**config.mk**
```make
export PLATFORM = ihp-sg13g2
export DESIGN_NAME = btn_debounce_fsm
export DESIGN_NICKNAME = d
export VERILOG_FILES = /design/src/rtl/btn_pkg.sv /design/src/rtl/sync_ff.sv /design/src/rtl/btn_debounce_fsm.sv
export SDC_FILE = /design/constraint.sdc
export NUM_CORES = 1
export LEC_CHECK = 0
export ABC_AREA = 1
export ABC_CLOCK_PERIOD_IN_PS = 1700
export BUFFER_PORTS_ARGS = -buffer_cell sg13g2_buf_2
export CAP_MARGIN = 20
export CORE_UTILIZATION = 54
export CTS_BUF_LIST = sg13g2_buf_8
export CTS_CLUSTER_SIZE = 5
export DETAILED_ROUTE_END_ITERATION = 10
export PLACE_DENSITY = 0.87
export SLEW_MARGIN = 30
export SYNTH_ARGS = -nofsm -noshare
export SYNTH_HDL_FRONTEND = slang
export SYNTH_SLANG_ARGS = --single-unit
export TNS_END_PERCENT = 100
```
**constraint.sdc**
```tcl
create_clock -name clk -period 1.7 [get_ports clk]
set_input_delay 0 -clock clk [delete_from_list [all_inputs] [get_ports clk]]
set_output_delay 0 -clock clk [all_outputs]
set_load 0.02 [all_outputs]
```
**src/rtl/btn_pkg.sv**
```systemverilog
// Shared constants and state encoding for the button debouncer.
package btn_pkg;

    localparam logic [1:0] ST_IDLE_LOW  = 2'd0;
    localparam logic [1:0] ST_WAIT_HIGH = 2'd1;
    localparam logic [1:0] ST_IDLE_HIGH = 2'd2;
    localparam logic [1:0] ST_WAIT_LOW  = 2'd3;

    localparam int unsigned DEBOUNCE_10MS_100MHZ = 1000000;
    localparam int unsigned LONG_1S_100MHZ       = 100000000;

    typedef enum logic [1:0] {
        StIdleLow  = ST_IDLE_LOW,
        StWaitHigh = ST_WAIT_HIGH,
        StIdleHigh = ST_IDLE_HIGH,
        StWaitLow  = ST_WAIT_LOW
    } btn_state_e;

endpackage

```
**src/rtl/sync_ff.sv**
```systemverilog
// Multi-flop synchronizer for asynchronous single-bit inputs; resets to 0.
module sync_ff #(
    parameter int unsigned STAGES = 2
) (
    input  logic clk,
    input  logic reset,
    input  logic d,
    output logic q
);

    logic [STAGES-1:0] chain;

    always_ff @(posedge clk or posedge reset) begin
        if (reset) begin
            chain <= '0;
        end else begin
            chain <= {chain[STAGES-2:0], d};
        end
    end

    assign q = chain[STAGES-1];

endmodule

```
**src/rtl/btn_debounce_fsm.sv**
```systemverilog
// Synchronizes and debounces a raw button into a clean level plus rise/fall pulses.
// Define BTN_LONG_PRESS_EN to build the long-press detector driving btn_long.
module btn_debounce_fsm
    import btn_pkg::*;
#(
    parameter int unsigned SYNC_STAGES   = 2,
    parameter int unsigned STABLE_CYCLES = DEBOUNCE_10MS_100MHZ,
    parameter int unsigned LONG_CYCLES   = LONG_1S_100MHZ
) (
    input  logic clk,
    input  logic reset,
    input  logic btn_in,
    output logic btn_level,
    output logic btn_rise,
    output logic btn_fall,
    output logic btn_long
);

    localparam int unsigned      CNT_W    = $clog2(STABLE_CYCLES + 1);
    localparam logic [CNT_W-1:0] CNT_LAST = CNT_W'(STABLE_CYCLES - 1);

    if (SYNC_STAGES < 2 || SYNC_STAGES > 4) begin : g_bad_sync
        $error("SYNC_STAGES must be in 2..4");
    end
    if (STABLE_CYCLES < 2) begin : g_bad_stable
        $error("STABLE_CYCLES must be at least 2");
    end
    if (LONG_CYCLES < 1) begin : g_bad_long
        $error("LONG_CYCLES must be at least 1");
    end

    logic             s;
    btn_state_e       state;
    logic [CNT_W-1:0] cnt;

    sync_ff #(
        .STAGES(SYNC_STAGES)
    ) u_sync (
        .clk  (clk),
        .reset(reset),
        .d    (btn_in),
        .q    (s)
    );

    // Every exit from a WAIT state clears cnt, so it never passes CNT_LAST.
    always_ff @(posedge clk or posedge reset) begin
        if (reset) begin
            state     <= StIdleLow;
            cnt       <= '0;
            btn_level <= 1'b0;
            btn_rise  <= 1'b0;
            btn_fall  <= 1'b0;
        end else begin
            btn_rise <= 1'b0;
            btn_fall <= 1'b0;
            case (state)
                StIdleLow: begin
                    if (s) begin
                        state <= StWaitHigh;
                        cnt   <= CNT_W'(1);
                    end else begin
                        cnt <= '0;
                    end
                end
                StWaitHigh: begin
                    if (!s) begin
                        state <= StIdleLow;
                        cnt   <= '0;
                    end else if (cnt == CNT_LAST) begin
                        state     <= StIdleHigh;
                        cnt       <= '0;
                        btn_level <= 1'b1;
                        btn_rise  <= 1'b1;
                    end else begin
                        cnt <= cnt + CNT_W'(1);
                    end
                end
                StIdleHigh: begin
                    if (!s) begin
                        state <= StWaitLow;
                        cnt   <= CNT_W'(1);
                    end else begin
                        cnt <= '0;
                    end
                end
                StWaitLow: begin
                    if (s) begin
                        state <= StIdleHigh;
                        cnt   <= '0;
                    end else if (cnt == CNT_LAST) begin
                        state     <= StIdleLow;
                        cnt       <= '0;
                        btn_level <= 1'b0;
                        btn_fall  <= 1'b1;
                    end else begin
                        cnt <= cnt + CNT_W'(1);
                    end
                end
                default: begin
                    state <= StIdleLow;
                    cnt   <= '0;
                end
            endcase
        end
    end

`ifdef BTN_LONG_PRESS_EN
    localparam int unsigned       HOLD_W    = $clog2(LONG_CYCLES + 1);
    localparam logic [HOLD_W-1:0] HOLD_LAST = HOLD_W'(LONG_CYCLES - 1);
    localparam logic [HOLD_W-1:0] HOLD_SAT  = HOLD_W'(LONG_CYCLES);

    logic [HOLD_W-1:0] hold_cnt;
    logic              hold_active;

    assign hold_active = (state == StIdleHigh) || (state == StWaitLow);

    // Saturating at LONG_CYCLES gives one pulse per press; cleared while low.
    always_ff @(posedge clk or posedge reset) begin
        if (reset) begin
            hold_cnt <= '0;
            btn_long <= 1'b0;
        end else begin
            btn_long <= 1'b0;
            if (!hold_active) begin
                hold_cnt <= '0;
            end else if (hold_cnt != HOLD_SAT) begin
                hold_cnt <= hold_cnt + HOLD_W'(1);
                btn_long <= (hold_cnt == HOLD_LAST);
            end
        end
    end
`else
    assign btn_long = 1'b0;
`endif

endmodule

```
### Word-level counts from Yosys, hierarchy flattened

Index checks and enable logic that the tools add are counted.

| word-level totals | value |
|---|---|
| register bits | 27 |
| logic and storage cells | 46 |

| cells by class | value |
|---|---|
| $add $sub $neg | 1 |
| equal/unequal tests | 12 |
| mux-type cells | 23 |
| reduce and logical (&&, ||, !) cells | 4 |

Operator list:

| cell | count |
|---|---|
| $pmux W20 S4 | 1 |
| $mux W20 | 3 |
| $add A20 B1 Y20 const B | 1 |
| $eq A20 B20 Y1 const B | 1 |
| $mux W2 | 6 |
| $mux W1 | 11 |
| $ne A2 B2 Y1 const B | 4 |
| $pmux W2 S4 | 1 |
| $reduce_and A5 Y1 | 1 |
| $eq A2 B2 Y1 const B | 2 |
| $ne A2 B1 Y1 const B | 2 |
| $reduce_and A4 Y1 | 1 |
| $ne A3 B2 Y1 const B | 1 |
| $ne A3 B3 Y1 const B | 1 |
| $eq A2 B1 Y1 const B | 1 |
| $logic_not A2 Y1 | 1 |
| $pmux W1 S2 | 1 |
| $reduce_bool A2 Y1 | 1 |

### Longest topological paths before layout

Gate-level depths: netlist of the first run.

| logic depth | value |
|---|---|
| depth in word-level cells | 4 |
| depth in mapped cells | 11 |
| gate-level depth less buffers | 11 |

### Hierarchy

Synthesis of the first run repeated with hierarchy kept, for this count alone.

| unflattened totals | value |
|---|---|
| cells, all modules | 134 |
| area, all modules | 2173.7 sq um |

By module, submodules not included:

| module | instances | cells each | area an instance (sq um) | seq. area each (sq um) |
|---|---|---|---|---|
| btn_debounce_fsm | 1 | 131 | 2068.4 | 1224.7 |
| sync_ff | 1 | 3 | 105.2 | 98.0 |

### Worst setup path before layout of the first run

Ideal clock, no wire load.

| timing | value |
|---|---|
| path type | reg-to-reg |
| start | reg cnt[0] |
| end | reg cnt[19] |
| arrival time | 1454 ps |
| data required time | 1580 ps |
| slack | 127 ps |
| stages on the path, launching flop included | 12 |
| clock period less this slack | 1573 ps |
| cells stage by stage | dfrbpq_1 -> nand2_2 -> nor3_2 -> nand4_1 -> nor3_2 -> nand3_1 -> nor3_2 -> nand3_1 -> nor3_2 -> nand2_2 -> nand2b_2 -> nor2b_2 |

| on the way | value |
|---|---|
| cells in the longest elaborated chain, start to end | 4 |
| elaborated cells on any way between the ends | 6 |
| classes of those cells | add/sub: 1; eq/ne: 1; mux: 4 |

RTL lines:

| what | RTL line | RTL |
|---|---|---|
| start, declared | btn_debounce_fsm.sv:34 | `logic [CNT_W-1:0] cnt;` |
| start signal, assigned | btn_debounce_fsm.sv:75 | `cnt <= cnt + CNT_W'(1);` |
| start signal, assigned | btn_debounce_fsm.sv:96 | `cnt <= cnt + CNT_W'(1);` |
| $add A20 B1 Y20 or $eq A20 B20 Y1 (tied branches) | n/a |  |
| $mux W20 * | btn_debounce_fsm.sv:69, btn_debounce_fsm.sv:90 |  |
| $mux W20, on equally long branches | btn_debounce_fsm.sv:87, btn_debounce_fsm.sv:66 |  |
| $pmux W20 S4 * | btn_debounce_fsm.sv:56 | `case (state)` |

Mark *: on every way between the ends. The rest lies on a longest branch, timed or not.
A chain may end at the register's enable or synchronous reset.

### Final worst setup path of the first run

| timing | value |
|---|---|
| start | reg cnt[0] |
| end | reg cnt[17] |

The elaborated chain is that of the path after synthesis.

==> out/qor.csv, run 1 <==
metric,value,unit
IO Pins,7,
crit start category,flop,
Metal3 WL,1.16,mm
Worst EP required,1700,ps
pwr dens,506,mW/mm^2
Metal3 GRT Util,7.16,%
Metal4 Use GR,0,%
Max Cap Viol,0,
gr busiest metal,Metal2,
Post-DP HPWL,2.27,mm
routed wire length,3.03,mm
"Seq/Total Area, Yosys",60.9,%
GRT Overall Usage,5.08,%
mapped cell area,0.00217,mm^2
Initial Utilization,57.1,%
Max stage delay on crit path,200,ps
status,finished with violations,
routing usage on Metal2,14.1,%
Final Cycle Share,103,%
crit path cell chain,nand2_2 > nor3_2 > nand4_1 > nor3_2 > nand3_1 > nor3_2 > nand3_1 > nor2_2 > and2_1 > nor2_1 > nor3_1,
final routed DRC violation total,0,
most frequent cells in the layout,"nor2_1, dfrbpq_1, inv_1, buf_1, nor3_1",
Antenna diodes,0,
crit path DAT,1740,ps
worst vdd ir,4380,uV
DR pass1 iterations,4,
relative slew slack,91.1,%
worst hold path class,input port to async pin,
CTS Buf Count,5,
Finish-stage setup viols,1,
vias in the first global route,895,
global-route wire length before repair,5.08,mm
Metal2 Wirelength,1.69,mm
Port-buffer cells,5,
most common cell type on the critical path,nor3_2,
Final Hold Fails,0,
Die ar.,0.00969,mm^2
cell family with most CP delay,simple AND/OR/NAND/NOR gates,
Layout Nets,161,
area of the core,0.00380,mm^2
CP max stage cell,dfrbpq_2,
Post-Synthesis Mean Instance Area,16.6,um^2
Max Fanout on Critical Path,3,
Final Core Density,64.9,%
# rows,16,
Routed WL per cell,19.3,um
Setup CP Type,flop to flop,
Worst Max-Slew Pin Slew,223,ps
"Warnings, synthesis",1,
Skew-Pair Late Insertion Delay,140,ps
max-fanout violation count,0,
failing checks,setup timing,
drt initial violations,55,
Syn Inst Count,131,
CTS tree,done,
CTS sink count,27,
tapcell count,0,
vias per cell,5.71,
Pleak,0.0968,uW
largest net degree at the start of global routing,9,
clk_skew,0.951,ps
Vias,896,
share of layout cells above drive strength 1,13.4,%
CTS root buf,buf_8,
# H-tree levels,2,
min Tclk post-route,1740,ps
final worst setup slack,-43.0,ps
Buf/Inv on CP,0,
"CTS clk-pin slew, worst paths",30,ps
"Distinct cells, synth",21,
total grt overflow,0,
Hold WS,191,ps
dpl cell area,0.00225,mm^2
gp weighted congestion,0.491,
design area,0.00247,mm^2
WL Metal4,185,um
Critical Path End Type,flop,
final-report max-slew violation count,0,
Post-DRT Antenna Nets,0,
Syn-to-layout area delta,13.6,%
initial antenna violation count,0,
Synth Register Bits,27,
FMAX,0.574,GHz
synthesized net count,134,
Die Span Y,98.4,um
clk buf depth,2,
die span in x,98.4,um
Synth Flop Type,dfrbpq_1,
RSZ-0062 raised after global routing,true,
[cell families (layout without fill, tap and decap cells)]
| kind of cell | after synthesis | count (layout) | share of synthesized area, % |
|---|---|---|---|
| flip-flops | 27 | 27 | 60.9 |
| other | 1 | 1 | 0.334 |
| AO/OA/AOI/OAI | 5 | 5 | 2.09 |
| AND/OR/NAND/NOR | 73 | 73 | 30.2 |
| buffers and inverters | 25 | 51 | 6.43 |
[through the flow]
| stage | power [uW] | TNS, ps | cells | setup slack, ps |
|---|---|---|---|---|
| final | 1250 | -43.0 | 157 | -43.0 |
| after global routing | 1290 | -416 | 157 | -169 |
| after CTS | 1260 | 0 | 147 | 11.5 |
| after detailed placement | 896 | 0 | 140 | 15.3 |
| after global placement | 894 | 0 | 140 | 135 |
| after floorplan | 888 | 0 | 131 | 127 |
[timing repair]
item | CTS | global route
endpoints found under the hold margin | 1 | 0
gates resized for setup | 0 | 2
hold buffers | 1 | 0
endpoints found under the setup margin | 0 | 5
setup buffers | 0 | 10
[worst register-to-register path: stages (launching register included)]
cell,delay [ps]
dfrbpq_2,200
nand2_2,70
nor3_2,120
nand4_1,170
nor3_2,130
nand3_1,140
nor3_2,150
nand3_1,190
nor2_2,140
and2_1,140
nor2_1,50
nor3_1,110
[per-layer routing]
layer   up-vias  share of wire, %
Metal5        -                 0
Metal4        0               6.1
Metal1      485                 -
Metal3       33                38
Metal2      378                56
[power breakdown]
group / switching (uW) / internal, uW
clock network: 140 / 219
logic: 17.8 / 7.04
registers: 2.13 / 864
total: 160 / 1090
[synthesized netlist by cell type (all sizes together) (2+ instances only)]
library cell / instances / share of area, %
inv: 23 / 5.8
nor2: 27 / 9.2
and2: 3 / 1.3
nand2: 11 / 4.0
buf: 2 / 0.67
nor3: 19 / 9.3
nand3: 3 / 1.3
o21ai: 3 / 1.3
nor2b: 3 / 1.4
a21oi: 2 / 0.84
dfrbpq: 27 / 61
nand4: 3 / 1.5
[state kept, by name, indices dropped and copies added (netlist names)]
name and flops:
btn_fall 1, btn_level 1, btn_rise 1, cnt 20, state 2, u_sync.chain 2
[cell type report]
type                            count  area, um^2
Multi-Input combinational cell     78         709
Clock inverter                      1        5.44
Timing Repair Buffer               22         178
Sequential cell                    27        1320
Clock buffer                        5         118
Tie cell                            1        7.26
Inverter                           23         125
Fill cell                         179        1340
[final timing paths]
kind	startpoint	to	slack (ps)	depth (start not counted)
min in group clk	u_sync.chain[0]	u_sync.chain[1]	190	0
setup reg to reg	cnt[0]	cnt[17]	-40	11
hold / removal	reset	cnt[18]	190	2
setup / recovery	cnt[0]	cnt[17]	-40	11
hold reg to reg	u_sync.chain[0]	u_sync.chain[1]	190	0
max in group asynchronous	reset	btn_fall	1220	3
Note: power is estimated with default switching activity, not from simulation.
==> run 2, diff against run 1 <==
--- a/config.mk
+++ b/config.mk
@@ -9,11 +9,11 @@
 export ABC_CLOCK_PERIOD_IN_PS = 1700
 export BUFFER_PORTS_ARGS = -buffer_cell sg13g2_buf_2
 export CAP_MARGIN = 20
-export CORE_UTILIZATION = 54
-export CTS_BUF_LIST = sg13g2_buf_8
+export CORE_ASPECT_RATIO = 1.2
+export CORE_UTILIZATION = 35
 export CTS_CLUSTER_SIZE = 5
 export DETAILED_ROUTE_END_ITERATION = 10
-export PLACE_DENSITY = 0.87
+export PLACE_DENSITY = 0.63
 export SLEW_MARGIN = 30
 export SYNTH_ARGS = -nofsm -noshare
 export SYNTH_HDL_FRONTEND = slang
==> run 2 against run 1 <==
Net effect:
- the run now ends clean
- clock power fell by 35%
- first-iteration DRC count shrank 15%
- cell area is 3.2% lower
- count of clock-buffer cells in the layout stayed put
- clock skew increased by 1.1 ps
- core utilization down 25 points
- critical path type unchanged
==> out/qor.csv, run 2 (synthesis results as in run 1) <==
metric,value,unit
status,finished clean,
IO Pins,7,
CTS sink count,27,
worst hold path class,input port to async pin,
RSZ-0062 raised after global routing,true,
max-fanout violation count,0,
global-route wire length before repair,4.84,mm
gp weighted congestion,0.454,
max reg flops,20,
Routed WL per cell,18.5,um
final routed DRC violation total,0,
clk buf depth,2,
vias in the first global route,895,
drt initial violations,47,
clk_skew,2.02,ps
switching share of power,12.8,%
CTS root buf,buf_4,
# rows,22,
CP Launch Point,cnt[0],
initial antenna violation count,0,
Final Hold Fails,0,
Tot Pwr,1120,uW
worst vdd ir,6420,uV
tapcell count,0,
Critical Path End Type,flop,
FF-to-FF setup slack,180,ps
area of the core,0.00595,mm^2
Pleak,0.230,uW
setup_tns,0,ps
relative slew slack,91.1,%
"most common cell after layout, fill and taps aside",nor2_1,
Psw,144,uW
Antenna diodes,0,
Worst EP required,1780,ps
Max Fanout on Critical Path,4,
Reg2Reg Depth,11,
Post-DRT Antenna Nets,0,
# H-tree levels,2,
min Tclk post-route,1520,ps
Setup CP Type,flop to flop,
reg2reg end,cnt[19],
pwr dens,470,mW/mm^2
Die Span Y,121,um
GRT Overall Usage,3.44,%
FMAX,0.656,GHz
Reg with most FFs,cnt,
"CTS clk-pin slew, worst paths",50,ps
top flop regs,"cnt (20), state (2), u_sync.chain (2)",
total grt overflow,0,
die span in x,107,um
routed wire length,2.83,mm
Layout Nets,157,
Post-DP HPWL,2.08,mm
share of power burned in combinational logic,2.1,%
vias per cell,5.59,
share of layout cells above drive strength 1,13.7,%
final-report max-slew violation count,0,
Worst Max-Slew Pin Slew,223,ps
Initial Utilization,36.5,%
Setup crit end,cnt[19],
most frequent cells in the layout,"nor2_1, dfrbpq_1, inv_1, nor3_1, buf_1",
DR pass1 iterations,4,
Critical R2R Launch,cnt[0],
crit path DAT,1600,ps
Die ar.,0.0130,mm^2
Clock power frac,21.0,%
Finish-stage setup viols,0,
Final Cycle Share,89.7,%
Syn-to-layout area delta,9.94,%
CTS Buf Count,5,
largest net degree at the start of global routing,9,
Reg power frac,76.9,%
Skew-Pair Late Insertion Delay,190,ps
Pint,977,uW
CTS tree,done,
Max Cap Viol,0,
Vias,855,
crit start category,flop,
Port-buffer cells,5,
-- run 2: metrics by stage --
stage	setup slack [ps]	instance area (um^2)	utilization (%)	cells	hold WS [ps]
final	176	2390	40.1	153	143
after global placement	108	2250	37.8	140	92.8
after global routing	-28.3	2390	40.1	153	167
after floorplan	127	2170	-	131	32.2
after CTS	23.8	2360	39.7	150	150
after detailed placement	-19.2	2250	37.8	140	94.3
-- run 2: metal layers --
metal | vias to the layer above | wire length (um) | GRT usage [%]
Metal3 | 15 | 1100 | 4.95
Metal2 | 361 | 1650 | 9.23
Metal5 | - | 0 | 0
Metal4 | 0 | 80 | 0.0748
Metal1 | 479 | - | -
-- run 2: power groups by stage --
stage | logic [uW] | registers (uW) | clock network [uW]
5_1_grt | 26.7 | 862 | 267
3_3_place_gp | 21.9 | 873 | 0
3_5_place_dp | 22.4 | 873 | 0
2_1_floorplan | 15.3 | 873 | 0
4_1_cts | 23.8 | 861 | 246
6_report | 23.3 | 863 | 235
-- run 2: critical path, cell delays in order, from the launching register on --
cell      delay [ps]
dfrbpq_2         200
nand2_2           70
nor3_2           120
nand4_1          160
nor3_2           110
nand3_1          120
nor3_2           100
nand3_1          160
nor3_2           170
nand2_2           90
nand2b_2          30
nor2b_2           90
-- run 2: cell type report --
type,instances,area (um^2)
inverters,23,125
repair buffers,18,149
multi-input cells,78,702
tie cells,1,7.26
flip-flops and latches,27,1330
fillers,374,3560
clock inverters,1,5.44
clock buffers,5,72.6
-- run 2: worst min path at each step --
stage | start | endpoint | slack (ps) | cells past startpoint
after global placement | btn_in | u_sync.chain[0] | 90 | 1
after global routing | reset | cnt[18] | 170 | 2
after CTS | reset | cnt[18] | 150 | 2
after floorplan | btn_in | u_sync.chain[0] | 30 | 0
final | reset | cnt[18] | 140 | 2
after detailed placement | btn_in | u_sync.chain[0] | 90 | 1
-- run 2: what timing repair did --
item | 4_1_cts | 5_1_grt
pin swaps | 4 | 6
hold buffers | 1 | 0
gates cloned | 0 | 0
setup buffers | 3 | 3
endpoints found under the hold margin | 1 | 0
endpoints found under the setup margin | 1 | 3
resized for setup | 0 | 2
==> run 3, diff against run 2 <==
--- a/config.mk
+++ b/config.mk
@@ -6,14 +6,14 @@
 export NUM_CORES = 1
 export LEC_CHECK = 0
 export ABC_AREA = 1
-export ABC_CLOCK_PERIOD_IN_PS = 1700
+export ABC_CLOCK_PERIOD_IN_PS = 1590
 export BUFFER_PORTS_ARGS = -buffer_cell sg13g2_buf_2
 export CAP_MARGIN = 20
 export CORE_ASPECT_RATIO = 1.2
 export CORE_UTILIZATION = 35
 export CTS_CLUSTER_SIZE = 5
 export DETAILED_ROUTE_END_ITERATION = 10
-export PLACE_DENSITY = 0.63
+export PLACE_DENSITY = 0.61
 export SLEW_MARGIN = 30
 export SYNTH_ARGS = -nofsm -noshare
 export SYNTH_HDL_FRONTEND = slang
==> constraint.sdc (replaced) <==
create_clock -name clk -period 1.59 [get_ports clk]
set_input_delay 0 -clock clk [delete_from_list [all_inputs] [get_ports clk]]
set_output_delay 0 -clock clk [all_outputs]
set_load 0.02 [all_outputs]
==> run 3 against run 2 <==
Net effect:
- first-iteration DRC count decreased by 8.5%
- worst hold slack got worse by 60 ps
- flip-flop and latch count unchanged
- register-to-register slack got worse by 110 ps
- critical path type unchanged
- worst setup slack got worse by 110 ps
- cell count unchanged
- non-clock buffer count unchanged
- global-route usage decreased by 0.11 points
- critical path depth increased by 1
- combinational power increased by 6%
- cell area about the same
==> out/qor.csv, run 3 (synthesis results as in run 1) <==
metric,value,unit
Critical Path End Type,flop,
worst vdd ir,2270,uV
Critical R2R Launch,cnt[0],
share of layout cells above drive strength 1,14.4,%
Post-DRT Antenna Nets,0,
"most common cell after layout, fill and taps aside",nor2_1,
worst hold path class,input port to async pin,
Levels on crit path,12,
Pleak,0.228,uW
most frequent cells in the layout,"nor2_1, inv_1, dfrbpq_1, nor3_1, buf_1",
# H-tree levels,2,
design area,0.00239,mm^2
Syn-to-layout area delta,10.0,%
min Tclk post-route,1530,ps
tapcell count,0,
Hold WS,83.1,ps
GRT Overall Usage,3.33,%
Final Cycle Share,96.1,%
# rows,22,
CTS sink count,27,
largest net degree at the start of global routing,9,
Antenna diodes,0,
dpl cell area,0.00227,mm^2
Worst Max-Slew Pin Slew,237,ps
clk_skew,3.54,ps
crit path cell chain,nand2_2 > nor3_2 > nand4_1 > nor3_2 > nand3_1 > nor3_2 > nand3_1 > buf_1 > nor2_2 > and2_1 > nor2_1 > nor3_1,
Worst EP required,1650,ps
Skew-Pair Late Insertion Delay,190,ps
top flop regs,"cnt (20), state (2), u_sync.chain (2)",
final routed DRC violation total,0,
share of power burned in combinational logic,2.1,%
Reg power frac,76.8,%
DR pass1 iterations,4,
most common cell type on the critical path,nor3_2,
Reg with most FFs,cnt,
Reg2Reg Depth,12,
Port-buffer cells,5,
crit path DAT,1590,ps
CTS Buf Count,5,
total grt overflow,0,
max-fanout violation count,0,
clk buf depth,2,
Routed WL per cell,18.3,um
die span in x,107,um
FMAX,0.655,GHz
IO Pins,7,
Max stage delay on crit path,200,ps
Die ar.,0.0130,mm^2
Setup crit end,cnt[17],
Post-DP HPWL,2.16,mm
routed wire length,2.80,mm
crit start category,flop,
area of the core,0.00595,mm^2
Vias,853,
Max Cap Viol,0,
vias per cell,5.58,
pwr dens,503,mW/mm^2
global-route wire length before repair,4.72,mm
relative slew slack,90.6,%
cell family with most CP delay,simple AND/OR/NAND/NOR gates,
drt initial violations,43,
"CTS clk-pin slew, worst paths",50,ps
Buf/Inv on CP,1,
Setup CP Type,flop to flop,
Clock power frac,21.1,%
Initial Utilization,36.5,%
Pint,1040,uW
Finish-stage setup viols,0,
Die Span Y,121,um
Final Hold Fails,0,
vias in the first global route,839,
final-report max-slew violation count,0,
CTS root buf,buf_4,
RSZ-0062 raised after global routing,true,
Psw,156,uW
max reg flops,20,
switching share of power,13.0,%
CP Launch Point,cnt[0],
Layout Nets,157,
CTS tree,done,
gp weighted congestion,0.465,
FF-to-FF setup slack,60,ps
Max Fanout on Critical Path,3,
status,finished clean,
CP max stage cell,dfrbpq_2,
initial antenna violation count,0,
reg2reg end,cnt[17],
## run 3: metal layers
metal   GRT usage, %  wire length [um]  vias up
Metal1             -                 -      478
Metal2          9.12              1710      363
Metal3          4.72              1040       12
Metal4             0                50        0
Metal5             0                 0        -
## run 3: timing repair
item	4_1_cts	5_1_grt
endpoints found under the hold margin	1	0
endpoints found under the setup margin	0	4
hold buffers	1	0
resized for setup	0	3
setup buffers	0	3
## run 3: stage by stage
stage	utilization, %	setup TNS, ps	setup slack (ps)	total power (uW)	instances
floorplan	-	0	16.8	949	131
global placement	38.1	0	122	957	143
detailed placement	38.1	0	46.6	957	143
CTS	39.7	0	34.0	1210	150
global route	40.2	-131	-96.1	1240	153
finish	40.2	0	62.2	1200	153
## run 3: worst reg2reg max path: cells and delay by family (launching register included)
kind	cells	stage delay, ps
buffers and inverters	1	110
flip-flops	1	200
AND/OR/NAND/NOR	11	1100
## run 3: final cells by class
type,instances,area [um^2]
inverter,23,125
timing repair buffer,18,149
clock buffer,5,72.6
multi-input combinational,78,702
clock inverter,1,5.44
fill,383,3560
tie,1,7.26
sequential,27,1330
## run 3: worst min path at each step
stage	startpoint	to	slack [ps]	cells past startpoint
floorplan	btn_in	u_sync.chain[0]	30	0
finish	reset	u_sync.chain[0]	80	2
detailed placement	btn_in	u_sync.chain[0]	90	1
global placement	btn_in	u_sync.chain[0]	90	1
CTS	reset	u_sync.chain[0]	80	2
global route	reset	u_sync.chain[0]	90	2
## run 3: power groups by stage
stage          registers (uW)  clock network, uW  logic, uW
6_report                  922                254       24.7
5_1_grt                   921                287       28.0
4_1_cts                   921                261       25.1
3_5_place_dp              934                  0       23.8
3_3_place_gp              933                  0       23.4
2_1_floorplan             933                  0       16.4
